==> src/rtl/led_shift_responder.sv <==
// LED pattern responder: each change of addr is a step; every STEP_DIV steps the one-hot pattern shifts.
// Latency 1 cycle from addr change to data_out; en is a synchronous active-high reset; LED_SHIFT_BOUNCE_EN selects bounce over rotate.
module led_shift_responder #(
    parameter int STEP_DIV = 1
) (
    input  logic        clk,
    input  logic        en,
    input  logic [11:0] addr,
    output logic [3:0]  data_out
);

`ifdef LED_SHIFT_BOUNCE_EN
    typedef enum logic [1:0] {IDLE = 2'd0, LEFT = 2'd1, RIGHT = 2'd2} state_t;
`else
    typedef enum logic [1:0] {IDLE = 2'd0, LEFT = 2'd1} state_t;
`endif

    localparam logic [3:0] DIV_LAST = 4'(STEP_DIV - 1);

    state_t      r_state;
    state_t      w_state_nxt;
    logic [3:0]  r_data;
    logic [3:0]  w_data_nxt;
    logic [3:0]  r_div_cnt;
    logic [3:0]  w_div_nxt;
    logic [11:0] r_addr_q;
    logic        w_step;
    logic        w_div_hit;

    // addr_q tracks addr even in reset, so releasing en never fakes a step
    assign w_step    = (addr != r_addr_q) && !en;
    assign w_div_hit = (r_div_cnt == DIV_LAST);

    always_comb begin
        w_state_nxt = r_state;
        w_data_nxt  = r_data;
        w_div_nxt   = r_div_cnt;
        case (r_state)
            IDLE: begin
                if (w_step) begin
                    w_state_nxt = LEFT;
                    w_data_nxt  = 4'b0001;
                    w_div_nxt   = 4'd0;
                end
            end
            LEFT: begin
                if (w_step) begin
                    if (w_div_hit) begin
                        w_div_nxt = 4'd0;
`ifdef LED_SHIFT_BOUNCE_EN
                        w_data_nxt = r_data << 1;
                        if (r_data == 4'b0100) begin
                            w_state_nxt = RIGHT;
                        end
`else
                        w_data_nxt = (r_data == 4'b1000) ? 4'b0001 : (r_data << 1);
`endif
                    end else begin
                        w_div_nxt = r_div_cnt + 4'd1;
                    end
                end
            end
`ifdef LED_SHIFT_BOUNCE_EN
            RIGHT: begin
                if (w_step) begin
                    if (w_div_hit) begin
                        w_div_nxt  = 4'd0;
                        w_data_nxt = r_data >> 1;
                        if (r_data == 4'b0010) begin
                            w_state_nxt = LEFT;
                        end
                    end else begin
                        w_div_nxt = r_div_cnt + 4'd1;
                    end
                end
            end
`endif
            default: begin
                w_state_nxt = IDLE;
                w_data_nxt  = 4'b0000;
                w_div_nxt   = 4'd0;
            end
        endcase
    end

    always_ff @(posedge clk) begin
        r_addr_q <= addr;
        if (en) begin
            r_state   <= IDLE;
            r_data    <= 4'b0000;
            r_div_cnt <= 4'd0;
        end else begin
            r_state   <= w_state_nxt;
            r_data    <= w_data_nxt;
            r_div_cnt <= w_div_nxt;
        end
    end

    assign data_out = r_data;

endmodule

==> config.mk <==
export PLATFORM = asap7
export DESIGN_NAME = led_shift_responder
export DESIGN_NICKNAME = d
export VERILOG_FILES = /design/src/rtl/led_shift_responder.sv
export SDC_FILE = /design/constraint.sdc
export NUM_CORES = 1
export LEC_CHECK = 0
export ABC_AREA = 1
export BUFFER_PORTS_ARGS = -buffer_cell BUFx2_ASAP7_75t_R
export CORE_MARGIN = 0.5
export CORE_UTILIZATION = 55
export CORNER = WC
export CTS_BUF_LIST = BUFx4_ASAP7_75t_R BUFx8_ASAP7_75t_R
export DETAILED_ROUTE_END_ITERATION = 8
export PLACE_DENSITY = 0.79
export SYNTH_ARGS = -nofsm -noshare
export SYNTH_HDL_FRONTEND = slang
export SYNTH_SLANG_ARGS = --single-unit
==> constraint.sdc <==
# times in ps, capacitances in fF
create_clock -name clk -period 570 [get_ports clk]
set_clock_uncertainty 20 [all_clocks]
set_input_delay 28.5 -clock clk [delete_from_list [all_inputs] [get_ports clk]]
set_output_delay 28.5 -clock clk [all_outputs]
set_load 2 [all_outputs]
==> metrics <==
run status=complete, no violations; violation count after the first detailed-route iteration=20; setup repair after global routing missed its margin=no; setup TNS after final layout=0 ps; Worst path slowest cell=DFFHQNx1; DIE AREA=between 40 and 50 µm²; Root Driver=BUFx4; number of fill cells in the layout=127; Crit path arrival time=414 ps; synthesized flop and latch total=21; maximum number of pins on one net before global-route repair=12; routed length on M2=88 µm; post-route insts no fill=a little over 200; area added between synthesis and finish=31.8%; routability-driven placement congestion ratio=0.504; Post-Route WL=approximately 250 µm; WL per Instance=between 1 and 1.5 µm; vias in the first global route=~1,100; wire length on M3=144 µm; CTS tree=built; post-CTS resize count=0; Buffers on Ports=17; cell occurring most often along the worst timing path=NOR2x1; warning count from the yosys run=1; distinct cell type count after synthesis=21; worst reg2reg path startpoint=r_addr_q[7]$_DFF_P_; worst hold endpoint=data_out[1]$_SDFFE_PP0P_; final worst path period share=approximately 66%; Buf+Inv Stages, Crit Path=0; Max clock buf depth=2; share of post-route cells with drive strength above 1=~52%; CP Data Required Time=around 610 ps; via count normalized by instance count=~5.0; die width=between 6 and 7 µm; number of nets at the end of the flow=about 180; clock input transition at the sequential cells of the worst setup and hold paths=about 35 ps; CP peak stage delay=101 ps; num rows=20; clock latency of the later-clocked register in the worst-skew pair=between 70 and 80 ps; top achievable clock speed=2.65 GHz; launch point of the worst hold path=en; core outline area=about 29 µm²; post-synthesis cell count=111; endpoints failing hold=0; transition time of the tightest slew-check pin=approximately 130 ps; largest delay contributor family on the critical path=simple AND/OR/NAND/NOR gates; initial cell density of the core=56.2%; Net Count, Synth=~130; static leakage power=232 nW; wire length of the first global-routing pass=about 450 µm; Setup crit end kind=register; peak supply drop=2560 µV; M4 WL=between 10 and 15 µm; Reg2Reg Setup Slack=about 190 ps; final count of pins violating max slew=0; Vias=1,031; DPL Wire Length=160 µm; pwr dens=3490 mW/mm²; Worst Path Class, Setup=register to register; die height=around 6.5 µm; CP Launch Type=register; CTS Buf Count=3; uppermost metal layer occupied by signal nets=M5; Hold Crit Depth=5; count of boundary I/O pins=18; count of endpoints failing setup in the final report=0; number of antenna-violating nets in the routed design=0; total inserted antenna cells=0; number of design rule violations left after detail routing=0; sequential-to-total area share from yosys stat=37.4%; H-tree depth=1; peak fanout along the critical path=7; final global-route overflow total=0; fin crit period=approximately 380 ps; Max-cap violations=0; depth of the worst register-to-register path=7; mean instance size in the synthesized netlist=0.148 µm²; post-synthesis instance area=between 15 and 20 µm²; reg2reg end=data_out[2]$_SDFFE_PP0P_; gr usage total=8.59%; critical-path cell list=XNOR2x1, NOR2x1, NAND2x1, NOR2x1, AOI21x1, NAND3x1, NAND2x2; CTS Sinks=21; number of placed instances, taps included=roughly 170; Pre-antenna DRT Iters=2; worst min-delay path category=primary input to register; Worst slew margin=approximately 58%
## state kept, by name, indices dropped and copies added, names as in the netlist
| name | cells |
|---|---|
| data_out | 4 |
| r_addr_q | 12 |
| r_div_cnt | 4 |
| r_state | 1 |
## per-layer routing
| layer | global-route usage (%) | vias up |
|---|---|---|
| M7 | 0 | - |
| M6 | 0 | 0 |
| M5 | 3.19 | 0 |
| M4 | 2.31 | 11 |
| M3 | 19.8 | 30 |
| M2 | 16.4 | 541 |
| M1 | - | 449 |
## how the worst max path moves through the flow
stage	start	endpoint	slack, ps	cells past startpoint
CTS	r_div_cnt[0]$_SDFFE_PP0P_	data_out[0]$_SDFFE_PP0P_	194	5
global placement	r_addr_q[7]$_DFF_P_	data_out[3]$_SDFFE_PP0P_	197	7
global route	r_addr_q[7]$_DFF_P_	data_out[2]$_SDFFE_PP0P_	179	7
detailed placement	r_addr_q[7]$_DFF_P_	data_out[0]$_SDFFE_PP0P_	195	7
finish	r_addr_q[7]$_DFF_P_	data_out[2]$_SDFFE_PP0P_	192	7
floorplan	r_div_cnt[0]$_SDFFE_PP0P_	data_out[0]$_SDFFE_PP0P_	212	6
## synthesized netlist by cell type
library cell | count | area [µm²]
DFFHQNx1 | 21 | 6.12
NOR2x1 | 14 | 1.22
INVx1 | 12 | 0.525
XOR2x2 | 10 | 1.60
NAND2x2 | 8 | 1.17
OAI21x1 | 7 | 0.816
AOI21x1 | 6 | 0.700
NAND2x1 | 5 | 0.437
AO21x1 | 4 | 0.350
NAND3x1 | 4 | 0.642
AND2x2 | 3 | 0.262
NOR2x2 | 3 | 0.437
XNOR2x2 | 3 | 0.481
AND3x1 | 2 | 0.175
NOR3x1 | 2 | 0.321
XNOR2x1 | 2 | 0.350
BUFx2 | 1 | 0.0729
BUFx3 | 1 | 0.0875
BUFx6f | 1 | 0.146
NAND3x2 | 1 | 0.292
XOR2x1 | 1 | 0.175
## cells in the final DEF (no fill, tap or decap), drive strengths merged
master / synthesis / final
DFFHQN: 21 / 21
BUF: 3 / 58
NAND2: 13 / 13
AND2: 3 / 3
XOR2: 11 / 11
AO21: 4 / 4
XNOR2: 5 / 5
NOR2: 17 / 17
AOI21: 6 / 6
NAND3: 5 / 5
AND3: 2 / 2
INV: 12 / 12
OAI21: 7 / 7
NOR3: 2 / 2
## layout make-up
cell class	instances	area, µm²	area share (%)
flip-flops and latches	21	6.12	28.4
well taps	40	1.17	5.40
repair buffers	54	3.94	18.2
multi-input cells	75	9.43	43.7
clock buffers	4	0.408	1.89
inverters	12	0.525	2.43
## report_power, final
group	internal [W]	switching (W)
Combinational	0.00000935	0.00000868
Clock	0.00000988	0.0000105
Sequential	0.0000352	0.00000168
## timing repair
item,in CTS,in global routing
endpoints found under the hold margin,17,0
hold buffers,37,0
setup buffers,0,0
## worst min-delay path, stage by stage
cell     delay, ps
BUFx2           19
BUFx2           38
NOR2x1          21
OAI21x1         15
NAND2x2         11
## kinds of logic (layout without fill, tap and decap cells)
family                    count (synthesis)  count (layout)  synth area share (%)
and+or+nand+nor                          42              42                  30.2
xor gates and xnor gates                 16              16                  15.9
AOI/OAI and AO/OA                        17              17                  11.4
buffers and inverters                    15              70                  5.07
DFF                                      21              21                  37.4
## per-stage QoR
stage | area (µm²) | setup slack (ps) | total power (W) | hold WS, ps | util, %
after global routing | 21.6 | 179 | 0.0000773 | 14.4 | 74.1
after CTS | 21.6 | 194 | 0.0000750 | 13.5 | 74.1
final | 21.6 | 192 | 0.0000755 | 13.4 | 74.1
after floorplan | 16.4 | 212 | 0.0000504 | -7.52 | -
after global placement | 18.5 | 197 | 0.0000526 | 20.5 | 63.4
after detailed placement | 18.5 | 195 | 0.0000528 | 20.6 | 63.4
No activity file was read; power rests on OpenSTA's default activity.
